### config.mk
export PLATFORM = ihp-sg13g2
export DESIGN_NAME = univ_shiftreg
export DESIGN_NICKNAME = d
export VERILOG_FILES = /design/src/rtl/shiftreg_pkg.sv /design/src/rtl/shift_step.sv /design/src/rtl/univ_shiftreg.sv
export SDC_FILE = /design/constraint.sdc
export NUM_CORES = 1
export LEC_CHECK = 0
export ABC_AREA = 0
export BUFFER_PORTS_ARGS = -buffer_cell sg13g2_buf_2
export CAP_MARGIN = 15
export CORE_UTILIZATION = 38
export CTS_CLUSTER_DIAMETER = 150
export DETAILED_ROUTE_END_ITERATION = 7
export HOLD_SLACK_MARGIN = 0.08
export PLACE_DENSITY = 0.58
export SLEW_MARGIN = 25
export SYNTH_ARGS = -nofsm -noshare
export SYNTH_HDL_FRONTEND = slang
export SYNTH_SLANG_ARGS = --single-unit
### constraint.sdc
create_clock -name clk -period 1.8 [get_ports clk]
set_input_delay 0.09 -clock clk [delete_from_list [all_inputs] [get_ports clk]]
set_output_delay 0.09 -clock clk [all_outputs]
set_load 0.01 [all_outputs]
### src/rtl/shiftreg_pkg.sv
// Shared types for the universal shift register: operation codes and FSM states.
// Latency: n/a (types and a pure helper function only).
// Backpressure: n/a.
package shiftreg_pkg;

    // Operation codes as seen on the mode input.
    typedef enum logic [2:0] {
        MODE_LOAD = 3'b000,
        MODE_SLL  = 3'b001,
        MODE_SRL  = 3'b010,
        MODE_ROL  = 3'b011,
        MODE_ROR  = 3'b100,
        MODE_SRA  = 3'b101,
        MODE_SLI  = 3'b110,
        MODE_SRI  = 3'b111
    } mode_t;

    typedef enum logic [1:0] {
        ST_IDLE  = 2'd0,
        ST_SHIFT = 2'd1,
        ST_DONE  = 2'd2
    } state_t;

    // Left-moving operations push q[MSB] out; all others push q[0] out.
    function automatic logic is_left(input mode_t m);
        return (m == MODE_SLL) || (m == MODE_ROL) || (m == MODE_SLI);
    endfunction

endpackage

### src/rtl/shift_step.sv
// One-bit shift/rotate of a WIDTH-bit word according to mode.
// Latency: purely combinational.
// Backpressure: none; the caller decides when to register next_q/out_bit.
//
// Ports:
//   q       current register contents
//   mode    operation code (mode_t encoding)
//   sin     serial fill bit for SLI/SRI
//   next_q  q after one step (q unchanged for LOAD)
//   out_bit bit leaving the word on this step
module shift_step
    import shiftreg_pkg::*;
#(
    parameter int WIDTH = 8
) (
    input  logic [WIDTH-1:0] q,
    input  logic [2:0]       mode,
    input  logic             sin,
    output logic [WIDTH-1:0] next_q,
    output logic             out_bit
);

    mode_t w_mode;

    always_comb begin
        w_mode  = mode_t'(mode);
        next_q  = q;
        out_bit = is_left(w_mode) ? q[WIDTH-1] : q[0];
        case (w_mode)
            MODE_SLL: next_q = {q[WIDTH-2:0], 1'b0};
            MODE_SRL: next_q = {1'b0, q[WIDTH-1:1]};
            MODE_ROL: next_q = {q[WIDTH-2:0], q[WIDTH-1]};
            MODE_ROR: next_q = {q[0], q[WIDTH-1:1]};
            MODE_SRA: next_q = {q[WIDTH-1], q[WIDTH-1:1]};
            MODE_SLI: next_q = {q[WIDTH-2:0], sin};
            MODE_SRI: next_q = {sin, q[WIDTH-1:1]};
            default:  next_q = q;
        endcase
    end

endmodule

### src/rtl/univ_shiftreg.sv
// Universal shift register: load operand, then shift/rotate it amt times, one bit per clock.
// Latency: done pulses in the cycle after the n-th shift edge (n = min(amt, WIDTH)); n=0 or LOAD -> cycle after accept.
// Backpressure: start is accepted only in IDLE or DONE; it is ignored while busy.
//
// Ports:
//   clk, rst          clock and synchronous active-high reset
//   start/mode/din/amt  operation request, captured on the accepting edge
//   sin               serial fill bit sampled on each SLI/SRI shift edge
//   q                 register contents
//   busy/done/sout    shifting flag, one-cycle completion pulse, last bit shifted out
module univ_shiftreg
    import shiftreg_pkg::*;
#(
    parameter  int WIDTH = 8,
    localparam int AMT_W = $clog2(WIDTH) + 1
) (
    input  logic             clk,
    input  logic             rst,
    input  logic             start,
    input  logic [2:0]       mode,
    input  logic [WIDTH-1:0] din,
    input  logic [AMT_W-1:0] amt,
    input  logic             sin,
    output logic [WIDTH-1:0] q,
    output logic             busy,
    output logic             done,
    output logic             sout
);

    localparam logic [AMT_W-1:0] AMT_MAX = AMT_W'(WIDTH);
    localparam logic [AMT_W-1:0] AMT_ONE = AMT_W'(1);

    state_t           r_state;
    logic [WIDTH-1:0] r_q;
    logic [AMT_W-1:0] r_cnt;
    mode_t            r_mode;
    logic             r_sout;
    logic             r_busy;
    logic             r_done;

    state_t           w_state_nxt;
    logic [WIDTH-1:0] w_q_nxt;
    logic [AMT_W-1:0] w_cnt_nxt;
    mode_t            w_mode_nxt;
    logic             w_sout_nxt;
    logic             w_accept;
    logic [AMT_W-1:0] w_amt_clamped;
    mode_t            w_mode_in;
    logic [WIDTH-1:0] w_step_q;
    logic             w_step_bit;

    shift_step #(
        .WIDTH (WIDTH)
    ) u_step (
        .q       (r_q),
        .mode    (r_mode),
        .sin     (sin),
        .next_q  (w_step_q),
        .out_bit (w_step_bit)
    );

    always_comb begin
        w_state_nxt   = r_state;
        w_q_nxt       = r_q;
        w_cnt_nxt     = r_cnt;
        w_mode_nxt    = r_mode;
        w_sout_nxt    = r_sout;
        w_mode_in     = mode_t'(mode);
        w_amt_clamped = (amt > AMT_MAX) ? AMT_MAX : amt;
        // DONE accepts too, so a held start runs operations back to back.
        w_accept      = start && ((r_state == ST_IDLE) || (r_state == ST_DONE));

        case (r_state)
            ST_IDLE, ST_DONE: begin
                if (w_accept) begin
                    w_q_nxt    = din;
                    w_mode_nxt = w_mode_in;
                    // LOAD discards amt so it can never enter SHIFT.
                    w_cnt_nxt  = (w_mode_in == MODE_LOAD) ? '0 : w_amt_clamped;
                    if ((w_mode_in != MODE_LOAD) && (w_amt_clamped != '0)) begin
                        w_state_nxt = ST_SHIFT;
                    end else begin
                        w_state_nxt = ST_DONE;
                    end
                end else begin
                    w_state_nxt = ST_IDLE;
                end
            end
            ST_SHIFT: begin
                w_q_nxt    = w_step_q;
                w_sout_nxt = w_step_bit;
                w_cnt_nxt  = r_cnt - AMT_ONE;
                if (r_cnt == AMT_ONE) begin
                    w_state_nxt = ST_DONE;
                end
            end
            default: begin
                w_state_nxt = ST_IDLE;
            end
        endcase
    end

    always_ff @(posedge clk) begin
        if (rst) begin
            r_state <= ST_IDLE;
            r_q     <= '0;
            r_cnt   <= '0;
            r_mode  <= MODE_LOAD;
            r_sout  <= 1'b0;
            r_busy  <= 1'b0;
            r_done  <= 1'b0;
        end else begin
            r_state <= w_state_nxt;
            r_q     <= w_q_nxt;
            r_cnt   <= w_cnt_nxt;
            r_mode  <= w_mode_nxt;
            r_sout  <= w_sout_nxt;
            // Flags are registered copies of the next-state decode.
            r_busy  <= (w_state_nxt == ST_SHIFT);
            r_done  <= (w_state_nxt == ST_DONE);
        end
    end

    assign q    = r_q;
    assign busy = r_busy;
    assign done = r_done;
    assign sout = r_sout;

endmodule

==> results of run 1 <==
-- stage by stage --
| step | worst slack, ns | instance area [sq um] | std cells | utilization (%) | hold WS [ns] |
|---|---|---|---|---|---|
| finish | 0.525 | 2670 | 204 | 46.0 | 0.0874 |
| global route | 0.377 | 2670 | 204 | 46.0 | 0.0848 |
| CTS | 0.521 | 2650 | 203 | 45.7 | 0.0834 |
| detailed placement | 0.535 | 2550 | 195 | 44.0 | 0.272 |
| global placement | 0.592 | 2550 | 195 | 44.0 | 0.272 |
| floorplan | 0.783 | 2380 | 164 | - | 0.196 |
-- cells in the final DEF, fill, tap and decap left out, drive strengths merged, types with 2 or more instances in the layout --
master / count
nand3b: 2
tiehi: 18
buf: 46
o21ai: 19
nor2b: 6
nand2b: 3
nor4: 3
nor3: 6
and2: 3
a21oi: 11
nand3: 7
inv: 6
mux2: 13
or2: 6
dfrbpq: 18
a221oi: 3
nor2: 14
nand2: 12
dlygate4sd3: 2
-- per-layer routing --
metal   GRT usage, %  up-vias  part of all wire (%)
Metal1             -      621                     -
Metal4             0        0                  0.49
Metal5             0        -                     0
Metal2          12.8      469                    56
Metal3          8.36        6                    44
-- worst max-delay path, delay by kind of cell, from the launching register on --
kind            cells  cell delay [ns]
flops               1             0.22
buf+inv             2             0.33
compound gates      2             0.22
simple gates        2             0.39
-- state kept, by name, indices dropped and copies added (netlist names) --
signal	cells
busy	1
r_state	1
r_cnt	4
r_mode	3
q	8
sout	1
-- worst min path at each step --
stage                  from  depth (start not counted)         to  slack [ns]
global placement    mode[1]                          3  r_mode[1]        0.27
detailed placement  mode[1]                          3  r_mode[1]        0.27
finish              mode[2]                          3  r_mode[2]        0.09
CTS                 mode[0]                          3  r_mode[0]        0.08
global route        mode[2]                          3  r_mode[2]        0.08
floorplan            amt[3]                          2   r_cnt[3]        0.20
-- logic make-up after synthesis --
| group | after synthesis |
|---|---|
| buffers and inverters | 14 |
| DFF | 18 |
| and+or+nand+nor | 65 |
| muxes | 13 |
| xor gates and xnor gates | 2 |
| other | 1 |
| AOI/OAI and AO/OA | 34 |
-- report_power, final --
part           internal [W]  switching, W
combinational     0.0000975      0.000101
clock              0.000105     0.0000931
sequential         0.000591     0.0000232
total              0.000794      0.000217
-- layout make-up --
cell class	instances	area (sq um)	area share [%]
multi-input combinational	114	1170	43.8
timing repair buffer	43	383	14.3
tie	18	131	4.89
sequential	18	882	33.0
inverter	4	21.8	0.816
clock inverter	2	10.9	0.408
clock buffer	5	72.6	2.72
==> summary.log, run 1 <==
qor: outcome.status completed
qor: timing.fin_tns_setup 0 ns
qor: logic_synthesis.ys_ff_latch 18
qor: power_and_ir_drop.total_power 0.00101 W
qor: logic_synthesis.synth_seq_area_share 39.0%
qor: finish.num-nets-final 223
qor: clock_network.clock_tree.root_cell sg13g2_buf_4
qor: floorplanning.die-width 112 microns
qor: route.drt-pass1-iter-count 4
qor: logic_synthesis.syn-mean-instance-area 15.4 sq um
qor: min_path.hold_path_class input pin to flip-flop
qor: logic_synthesis.synth_xor_area_share 1.29%
qor: clock_network.post_cts_resized 0
qor: floorplanning.ioPinCount 30
qor: worst_setup_path.timing.critical_path.to q[7]
qor: power_and_ir_drop.reported_leakage_power 207 nW
qor: worst_setup_path.crit_required 1.87 ns
qor: floorplanning.rows 20
qor: clock_network.ctsHoldBuffers 1
qor: global_routing.first_global_vias 1177
qor: clock_network.clk_pin_slew_worst_paths 0.04 ns
qor: clock_network.cts_tree done
qor: worst_setup_path.worst_path_largest_cell_delay 0.29 ns
qor: floorplanning.design.die.area 0.0126 sq mm
qor: clock_network.clk-insertion-delay-late 0.19 ns
qor: timing.fmax 0.784 GHz
qor: worst_setup_path.cp_max_fo 7
qor: logic_synthesis.synth_area 0.00226 sq mm
qor: logic_synthesis.synth_top_area_share 39.0%
qor: worst_setup_path.critical-path-top-cell-by-count sg13g2_buf_1
qor: worst_setup_path.worst-r2r-cell-count 6
qor: timing.tightest_slew 0.369 ns
qor: route.metal3_wirelength 1870 microns
qor: finish.area_growth_syn_to_layout 18.2%
qor: logic_synthesis.ys.flop_type sg13g2_dfrbpq_1
qor: route.metal2Wirelength 2400 microns
qor: timing.fin_skew 0.00288 ns
qor: timing.post-route-period-util 70.8%
qor: floorplanning.start_util 38.9%
qor: route.drtAntennaViolNets 0
qor: logic_synthesis.synth_comb_area_leader simple AND/OR/NAND/NOR gates
qor: floorplanning.fp.coreArea 0.00581 sq mm
qor: worst_setup_path.critical_path.reg2reg.endpoint q[7]
qor: global_routing.globalRouteTotalUtil 5.16%
qor: worst_setup_path.r2r_start busy
qor: floorplanning.n_tap_cell 0
qor: logic_synthesis.synth_commonest_cells 19 x sg13g2_o21ai_1, 18 x sg13g2_dfrbpq_1, 14 x sg13g2_nor2_1
qor: timing.rsz0062_at_grt no
qor: timing.finalSetupViolations 0
qor: logic_synthesis.synthCells 147
qor: logic_synthesis.post_synth_main_area_contributors sg13g2_dfrbpq_1 39%, sg13g2_mux2_1 10%, sg13g2_o21ai_1 7.6%
qor: logic_synthesis.ys.warnings.count 1
qor: timing.timing_max_transition_violations_final 0
qor: power_and_ir_drop.powerDensity 379 mW/mm^2
qor: route.routed_wirelength 4290 microns
qor: placement.final_estimated_routing_congestion_in_global_placement 0.524
qor: route.wl_per_cell 21.0 microns
qor: global_routing.overflow 0
qor: floorplanning.die-height 112 microns
qor: clock_network.clock-sinks 18
qor: route.drt-vias-per-instance 5.37
qor: finish.num_antenna_cells 0
qor: global_routing.antenna_found_initial 0
qor: clock_network.cts_setup_buffers 0
qor: timing.final_number_of_hold_violating_endpoints 0
qor: logic_synthesis.compound_gate_portion_of_the_synthesized_area 14.8%
qor: worst_setup_path.crit_type flip-flop to flip-flop
qor: clock_network.cts_inserted_buffers 5
qor: timing.fanout_violations 0
qor: global_routing.grt_max_degree 9
qor: worst_setup_path.critPathLaunchType flip-flop
qor: worst_setup_path.worst_setup_path_end_kind flip-flop
qor: worst_setup_path.timing.critical_path.arrival 1.34 ns
qor: logic_synthesis.yosysUniqueCellTypes 30
qor: route.detailedRoute.firstIterationViolations 63
qor: run.timing.max_cap.violations 0
qor: route.routed_length_on_metal4 21 microns
qor: logic_synthesis.post_synth_and_or_nand_nor_area_fraction 25.2%
qor: logic_synthesis.mux_cell_area_share_after_synthesis 10.4%
qor: worst_setup_path.rrSetupSlack 0.53 ns
qor: clock_network.cts_max_path_buffers 2
qor: route.vias 1096
qor: timing.timing.slew.headroom 85.3%
qor: worst_setup_path.crit_chain nor2b_1, buf_1, buf_1, o21ai_1, a221oi_1, nand2b_1
qor: finish.layout.filler_cells 359
qor: worst_setup_path.slowest_stage sg13g2_nor2b_1
qor: clock_network.clock_tree.htree_level_count 2
qor: power_and_ir_drop.peakVddDrop 3.18 mV
qor: logic_synthesis.synth_top_cell_by_area sg13g2_dfrbpq_1
qor: logic_synthesis.most_frequent_cell_after_synthesis sg13g2_o21ai_1
qor: global_routing.grt_first_pass_wirelength 7140 microns
qor: route.route.detailed.drc 0
qor: placement.dpl.hpwl 3440 microns
qor: timing.fin_crit 1.27 ns
qor: finish.post_route_cells_drive_above_1_share 18.1%
qor: placement.port_buffers 29
qor: worst_setup_path.worst_setup_path_startpoint busy
No activity file was read; power rests on OpenSTA's default activity.
==> inputs of run 2 (changes only) <==
==> constraint.sdc (replaced) <==
create_clock -name clk -period 1.3 [get_ports clk]
set_input_delay 0.065 -clock clk [delete_from_list [all_inputs] [get_ports clk]]
set_output_delay 0.065 -clock clk [all_outputs]
set_load 0.01 [all_outputs]
==> summary.log, run 2 (synthesized netlist as in run 1, its figures left out) <==
qor: outcome.status completed
qor: timing.fanout_violations 0 [unchanged]
qor: clock_network.cts_max_path_buffers 2 [unchanged]
qor: finish.layout.filler_cells 371 [+3.3%]
qor: placement.dp.cells 198 [+1.5%]
qor: clock_network.clk_pin_slew_worst_paths 0.04 ns [about the same]
qor: route.wl_per_cell 21.2 microns [+0.90%]
qor: placement.final_estimated_routing_congestion_in_global_placement 0.522 [-0.42%]
qor: worst_setup_path.worst_path_largest_cell_delay 0.19 ns [-0.10 ns]
qor: floorplanning.start_util 38.9% [unchanged]
qor: clock_network.clock_tree.root_cell sg13g2_buf_4
qor: timing.final_number_of_hold_violating_endpoints 0 [unchanged]
qor: global_routing.globalRouteTotalUtil 5.28% [+0.12 points]
qor: power_and_ir_drop.powerDensity 513 mW/mm^2 [+35%]
qor: global_routing.grt_max_degree 9 [unchanged]
qor: worst_setup_path.timing.critical_path.arrival 1.14 ns [-0.20 ns]
qor: min_path.hold-path-cell-count 3 [unchanged]
qor: worst_setup_path.worst_setup_path_end_kind flip-flop
qor: placement.dpl.hpwl 3530 microns [+2.8%]
qor: floorplanning.rows 20 [unchanged]
qor: floorplanning.die-height 112 microns [unchanged]
qor: finish.number_of_flip_flops_under_the_largest_register_name 8 [unchanged]
qor: timing.rsz0062_at_grt no
qor: worst_setup_path.critical_path.reg2reg.endpoint q[5]
qor: route.drt-pass1-iter-count 4 [unchanged]
qor: global_routing.grt_first_pass_wirelength 7130 microns [-0.20%]
qor: floorplanning.die-width 112 microns [unchanged]
qor: worst_setup_path.slowest_stage sg13g2_dfrbpq_1
qor: power_and_ir_drop.reported_leakage_power 199 nW [-4.0%]
qor: route.routed_wirelength 4480 microns [+4.4%]
qor: timing.fin_skew 0.00428 ns [+0.00140 ns]
qor: finish.mostFrequentLayoutCell sg13g2_buf_2
qor: route.drt-vias-per-instance 5.45 [+1.5%]
qor: power_and_ir_drop.peakVddDrop 2.95 mV [-7.2%]
qor: worst_setup_path.r2r_start r_mode[1]
qor: floorplanning.ioPinCount 30 [unchanged]
qor: clock_network.ctsHoldBuffers 6 [+5]
qor: floorplanning.fp.coreArea 0.00581 sq mm [unchanged]
qor: floorplanning.design.die.area 0.0126 sq mm [unchanged]
qor: global_routing.antenna_found_initial 0 [unchanged]
qor: global_routing.overflow 0 [unchanged]
qor: timing.timing_max_transition_violations_final 0 [unchanged]
qor: finish.num_antenna_cells 0 [unchanged]
qor: worst_setup_path.cp_max_fo 7 [unchanged]
qor: finish.instances_no_fill 211 [+3.4%]
qor: min_path.worst_hold_path_startpoint amt[0]
qor: worst_setup_path.cp_num_buf_inv 2 [unchanged]
qor: worst_setup_path.critical-path-top-cell-by-count sg13g2_buf_1
qor: clock_network.clock_tree.htree_level_count 2 [unchanged]
qor: clock_network.clk-insertion-delay-late 0.19 ns [about the same]
qor: route.drtAntennaViolNets 0 [unchanged]
qor: timing.post-route-period-util 83.6% [+13 points]
qor: finish.area_growth_syn_to_layout 22.1%
qor: timing.tightest_slew 0.337 ns [-0.0317 ns]
qor: worst_setup_path.cp_num_cells 6 [unchanged]
qor: finish.num-nets-final 230 [+3.1%]
qor: clock_network.clock-sinks 18 [unchanged]
qor: timing.timing.slew.headroom 86.5% [+1.3 points]
qor: placement.port_buffers 29 [unchanged]
qor: route.detailedRoute.firstIterationViolations 88 [+40%]
qor: global_routing.first_global_vias 1204 [+2.3%]
qor: floorplanning.n_tap_cell 0 [unchanged]
qor: route.vias 1151 [+5.0%]
qor: worst_setup_path.crit_chain buf_1, or3_1, a21oi_2, buf_1, nand3_1, o21ai_1
qor: min_path.hold_path_class input pin to flip-flop
qor: min_path.min_to r_cnt[0]
qor: timing.fin_tns_setup 0 ns [unchanged]
qor: clock_network.cts_setup_buffers 0 [unchanged]
qor: route.route.detailed.drc 0 [unchanged]
qor: finish.multi_input_comb_area 0.00117 sq mm [unchanged]
qor: clock_network.cts_inserted_buffers 5 [unchanged]
qor: run.timing.max_cap.violations 0 [unchanged]
qor: worst_setup_path.critPathTopFamily buffers and inverters
qor: clock_network.cts_tree done
qor: worst_setup_path.critPathLaunchType flip-flop
qor: worst_setup_path.crit_required 1.35 ns [-0.52 ns]
qor: finish.final-seq-area 882 sq um [unchanged]
qor: timing.finalSetupViolations 0 [unchanged]
qor: finish.commonest_cells_after_routing_fill_and_taps_aside 30 x sg13g2_buf_2, 19 x sg13g2_o21ai_1, 18 x sg13g2_dfrbpq_1, 18 x sg13g2_tiehi
qor: clock_network.post_cts_resized 0 [unchanged]
qor: worst_setup_path.rrSetupSlack 0.21 ns [-0.31 ns]
qor: worst_setup_path.worst-r2r-cell-count 6 [unchanged]
qor: finish.post_route_cells_drive_above_1_share 18.0% [-0.13 points]
qor: worst_setup_path.crit_type flip-flop to flip-flop
qor: timing.fmax 0.920 GHz [+17%]
qor: timing.fin_crit 1.09 ns [-0.188 ns]
==> run 2: cell count changes in the layout (fill, tap and decap cells not counted), sizes merged <==
cell and delta:
dlygate4sd3 +4, buf +3
==> run 2: through the flow <==
step | hold slack, ns | setup slack [ns] | area [sq um] | total power, W | util, %
finish | 0.118 | 0.213 | 2760 | 0.00141 | 47.5
global placement | 0.247 | 0.231 | 2580 | 0.00113 | 44.4
floorplan | 0.171 | 0.283 | 2380 | 0.00106 | -
detailed placement | 0.258 | 0.222 | 2580 | 0.00113 | 44.4
CTS | 0.108 | 0.204 | 2760 | 0.00143 | 47.5
global route | 0.102 | 0.108 | 2760 | 0.00150 | 47.5
==> run 2: layout make-up <==
class                      instances  share of cell area (%)
multi-input combinational        114                    42.4
sequential                        18                    32.0
timing repair buffer              50                    17.1
tie                               18                    4.74
clock buffer                       5                    2.63
inverter                           4                   0.789
clock inverter                     2                   0.395
==> run 2: tightest hold or removal path, cell delays in order <==
cell and delay [ns]:
sg13g2_buf_2 0.06, sg13g2_a21oi_1 0.08, sg13g2_nor4_1 0.06
==> run 2: layer usage <==
layer   vias up  GRT usage (%)  wire, microns
Metal1      636              -              -
Metal2      496           12.7           2350
Metal3       19           8.56           1990
Metal4        0          0.424            130
Metal5        -              0              0
==> run 2: where the power goes <==
part	switching (W)	internal (W)
Combinational	0.000142	0.000144
Sequential	0.0000324	0.000818
Clock	0.000132	0.000146
==> run 2: how the worst max path moves through the flow <==
stage,end,startpoint
6_report,q[5],r_mode[1]
5_1_grt,q[1],busy
4_1_cts,q[1],busy
3_5_place_dp,q[1],busy
3_3_place_gp,q[0],busy
2_1_floorplan,q[4],r_mode[1]
==> inputs of run 3 (changes only) <==
--- a/config.mk
+++ b/config.mk
@@ -5,14 +5,14 @@
 export SDC_FILE = /design/constraint.sdc
 export NUM_CORES = 1
 export LEC_CHECK = 0
-export ABC_AREA = 0
+export ABC_AREA = 1
 export BUFFER_PORTS_ARGS = -buffer_cell sg13g2_buf_2
 export CAP_MARGIN = 15
 export CORE_UTILIZATION = 38
 export CTS_CLUSTER_DIAMETER = 150
 export DETAILED_ROUTE_END_ITERATION = 7
 export HOLD_SLACK_MARGIN = 0.08
-export PLACE_DENSITY = 0.58
+export PLACE_DENSITY = 0.61
 export SLEW_MARGIN = 25
 export SYNTH_ARGS = -nofsm -noshare
 export SYNTH_HDL_FRONTEND = slang
==> constraint.sdc (replaced) <==
create_clock -name clk -period 0.9 [get_ports clk]
set_input_delay 0.045 -clock clk [delete_from_list [all_inputs] [get_ports clk]]
set_output_delay 0.045 -clock clk [all_outputs]
set_load 0.01 [all_outputs]
==> summary.log, run 3 <==
qor: worst_setup_path.crit_type flip-flop to flip-flop
qor: worst_setup_path.cp_max_fo 7 [unchanged]
qor: clock_network.cts_tree done
qor: floorplanning.start_util 40.1% [+1.2 points]
qor: finish.final-seq-area 889 sq um [+0.82%]
qor: clock_network.cts_inserted_buffers 5 [unchanged]
qor: finish.area_growth_syn_to_layout 49.3%
qor: finish.commonest_cells_after_routing_fill_and_taps_aside 34 x sg13g2_buf_2, 26 x sg13g2_nand2_1, 22 x sg13g2_nand3_1
qor: route.vias 1349 [+17%]
qor: timing.finalSetupViolations 0 [unchanged]
qor: worst_setup_path.critical-path-top-cell-by-count sg13g2_a21oi_2
qor: finish.num_antenna_cells 0 [unchanged]
qor: logic_synthesis.ys.warnings.count 1 [unchanged]
qor: clock_network.clock_tree.htree_level_count 2 [unchanged]
qor: global_routing.global_routing_metal3_resource_utilization 8.96% [+0.41 points]
qor: global_routing.globalRouteTotalUtil 5.86% [+0.58 points]
qor: logic_synthesis.yosysUniqueCellTypes 21 [-30%]
qor: global_routing.groute.layer.metal2.usage 15.3% [+2.6 points]
qor: global_routing.grt_max_degree 9 [unchanged]
qor: timing.fin_skew 0.00416 ns [-0.000120 ns]
qor: logic_synthesis.synthCells 167 [+14%]
qor: worst_setup_path.crit_chain inv_4, nor2_2, buf_8, a21oi_2, buf_8, a21oi_2, a21oi_2
qor: logic_synthesis.post_synth_main_area_contributors sg13g2_dfrbpq_1 41%, sg13g2_a21oi_1 12%, sg13g2_nand2_1 10%
qor: worst_setup_path.cp_num_buf_inv 3 [+1]
qor: power_and_ir_drop.reported_leakage_power 153 nW [-23%]
qor: floorplanning.ioPinCount 30 [unchanged]
qor: floorplanning.die-height 110 microns [-1.8%]
qor: power_and_ir_drop.powerDensity 702 mW/mm^2 [+37%]
qor: logic_synthesis.syn-mean-instance-area 12.8 sq um [-17%]
qor: finish.mostFrequentLayoutCell sg13g2_buf_2
qor: clock_network.clock_tree.root_cell sg13g2_buf_4
qor: placement.dpl.hpwl 3790 microns [+7.2%]
qor: timing.fanout_violations 0 [unchanged]
qor: worst_setup_path.slowest_stage sg13g2_dfrbpq_2
qor: timing.tightest_slew 0.134 ns [-0.203 ns]
qor: worst_setup_path.critPathLaunchType flip-flop
qor: logic_synthesis.most_frequent_cell_after_synthesis sg13g2_nand2_1
qor: finish.multi_input_comb_area 0.00117 sq mm [-0.15%]
qor: timing.post-route-period-util 100% [+16 points]
qor: run.timing.max_cap.violations 0 [unchanged]
qor: power_and_ir_drop.peakVddDrop 5.15 mV [+75%]
qor: finish.num-nets-final 273 [+19%]
qor: global_routing.first_global_vias 1329 [+10%]
qor: timing.timing.slew.headroom 94.6% [+8.1 points]
qor: timing.fin_crit 0.900 ns [-0.187 ns]
qor: clock_network.clk-insertion-delay-late 0.19 ns [about the same]
qor: finish.number_of_flip_flops_under_the_largest_register_name 8 [unchanged]
qor: clock_network.clk_pin_slew_worst_paths 0.04 ns [about the same]
qor: finish.postLayoutCellArea 0.00320 sq mm [+16%]
qor: placement.dpl_cell_area 0.00266 sq mm [+3.4%]
qor: route.routed_wirelength 5090 microns [+14%]
qor: clock_network.clock-sinks 18 [unchanged]
qor: floorplanning.fp.coreArea 0.00534 sq mm [-8.0%]
qor: route.detailedRoute.firstIterationViolations 61 [-31%]
qor: placement.port_buffers 29 [unchanged]
qor: floorplanning.design.die.area 0.0121 sq mm [-3.6%]
qor: route.drt-vias-per-instance 5.31 [-2.6%]
qor: floorplanning.n_tap_cell 0 [unchanged]
qor: timing.rsz0062_at_grt yes
qor: clock_network.cts_max_path_buffers 2 [unchanged]
qor: global_routing.grtUsagemetal4 0% [-0.42 points]
qor: timing.fmax 1.11 GHz [+21%]
qor: logic_synthesis.synth_commonest_cells 30 x sg13g2_nand2_1, 29 x sg13g2_a21oi_1, 22 x sg13g2_nand3_1
qor: logic_synthesis.ys.flop_type sg13g2_dfrbpq_1
qor: timing.timing_max_transition_violations_final 0 [unchanged]
qor: global_routing.grt_first_pass_wirelength 7770 microns [+9.0%]
qor: global_routing.grt_peak_use_layer Metal2
qor: timing.final.hold.worst_slack 0.138 ns [+0.0198 ns]
qor: worst_setup_path.timing.critical_path.arrival 0.97 ns [-0.17 ns]
qor: floorplanning.rows 19 [-5.0%]
qor: route.wl_per_cell 20.1 microns [-5.5%]
qor: outcome.status completed
qor: logic_synthesis.synth_area 0.00214 sq mm [-5.2%]
qor: worst_setup_path.critPathTopFamily buffers and inverters
qor: worst_setup_path.worst_path_largest_cell_delay 0.20 ns [about the same]
qor: route.route.detailed.drc 0 [unchanged]
qor: placement.final_estimated_routing_congestion_in_global_placement 0.474 [-9.1%]
qor: logic_synthesis.synth_top_cell_by_area sg13g2_dfrbpq_1
qor: global_routing.antenna_found_initial 0 [unchanged]
qor: logic_synthesis.synth_seq_area_share 41.2% [+2.2 points]
qor: timing.final_number_of_hold_violating_endpoints 0 [unchanged]
qor: finish.post_route_cells_drive_above_1_share 31.9% [+14 points]
qor: logic_synthesis.ys_ff_latch 18 [unchanged]
qor: floorplanning.die-width 110 microns [-1.8%]
qor: route.drtAntennaViolNets 0 [unchanged]
qor: min_path.hold_path_class input pin to flip-flop
qor: logic_synthesis.synth_top_area_share 41.2% [+2.2 points]
qor: global_routing.overflow 0 [unchanged]
qor: worst_setup_path.crit_required 0.97 ns [-0.38 ns]
qor: route.drt-pass1-iter-count 4 [unchanged]
qor: finish.layout.filler_cells 311 [-16%]
qor: worst_setup_path.worst_setup_path_end_kind flip-flop
-- run 3: changes by cell type after synthesis, moves of 5 or more --
cell,change
sg13g2_nand2_1,+18
sg13g2_nor2b_1,-5
sg13g2_mux2_1,-13
sg13g2_inv_1,+11
sg13g2_a21oi_1,+19
sg13g2_nand3_1,+15
sg13g2_o21ai_1,-7
sg13g2_or2_1,-5
-- run 3: cell families (layout without fill, tap and decap cells) --
| family | Yosys count | after routing | share of synthesized area (%) |
|---|---|---|---|
| compound gates | 43 | 43 | 18.7 |
| xor+xnor | 1 | 1 | 0.678 |
| buf+inv | 24 | 94 | 7.88 |
| simple gates | 80 | 80 | 31.2 |
| flops | 18 | 18 | 41.2 |
| other cells | 1 | 18 | 0.339 |
-- run 3: per-stage QoR --
step / utilization [%] / power [W] / std cells / setup slack (ns) / setup TNS [ns]
6_report: 59.8 / 0.00225 / 254 / 0.000164 / 0
4_1_cts: 55.6 / 0.00215 / 247 / 0.0166 / 0
2_1_floorplan: - / 0.00151 / 184 / 0.0729 / 0
3_5_place_dp: 49.8 / 0.00171 / 226 / -0.00140 / -0.00140
3_3_place_gp: 49.8 / 0.00170 / 226 / 0.0351 / 0
5_1_grt: 59.8 / 0.00236 / 254 / -0.0761 / -0.334
-- run 3: what timing repair did --
item | 4_1_cts | 5_1_grt
setup buffers | 1 | 7
setup endpoints to repair | 8 | 18
resized for setup | 1 | 33
endpoints found under the hold margin | 18 | 0
pin swaps | 0 | 15
hold buffers | 13 | 0
-- run 3: power by group --
| part | switching [W] | internal (W) |
|---|---|---|
| Sequential | 0.0000443 | 0.00119 |
| Combinational | 0.000309 | 0.000289 |
| Clock | 0.000199 | 0.000211 |
| Total | 0.000552 | 0.00169 |
-- run 3: final cells by class --
class                      instances  area share, %
tie                               18           4.09
clock buffer                       5           2.27
timing repair buffer              68           24.9
clock inverter                     2          0.341
multi-input combinational        124           36.5
sequential                        18           27.8
inverter                          19           4.14
-- run 3: path summary, 6_finish.rpt --
path | startpoint | endpoint | slack, ns | cells past startpoint
setup reg to reg | busy | q[2] | 0.0002 | 7
setup / recovery | busy | q[2] | 0.0002 | 7
hold reg to reg | sout | sout | 0.31 | 2
hold / removal | amt[3] | r_state[1] | 0.14 | 4
-- run 3: metal layers --
layer,share of wire (%),routed length [microns]
Metal2,56,2870
Metal3,41,2110
Metal4,2.2,114
Metal5,0,0
-- run 3: worst reg2reg max path, delay by kind of cell (launching register included) --
kind	cells	stage delay, ns
AND/OR/NAND/NOR	1	0.10
buffers and inverters	3	0.26
flip-flops	1	0.20
AO/OA/AOI/OAI	3	0.22
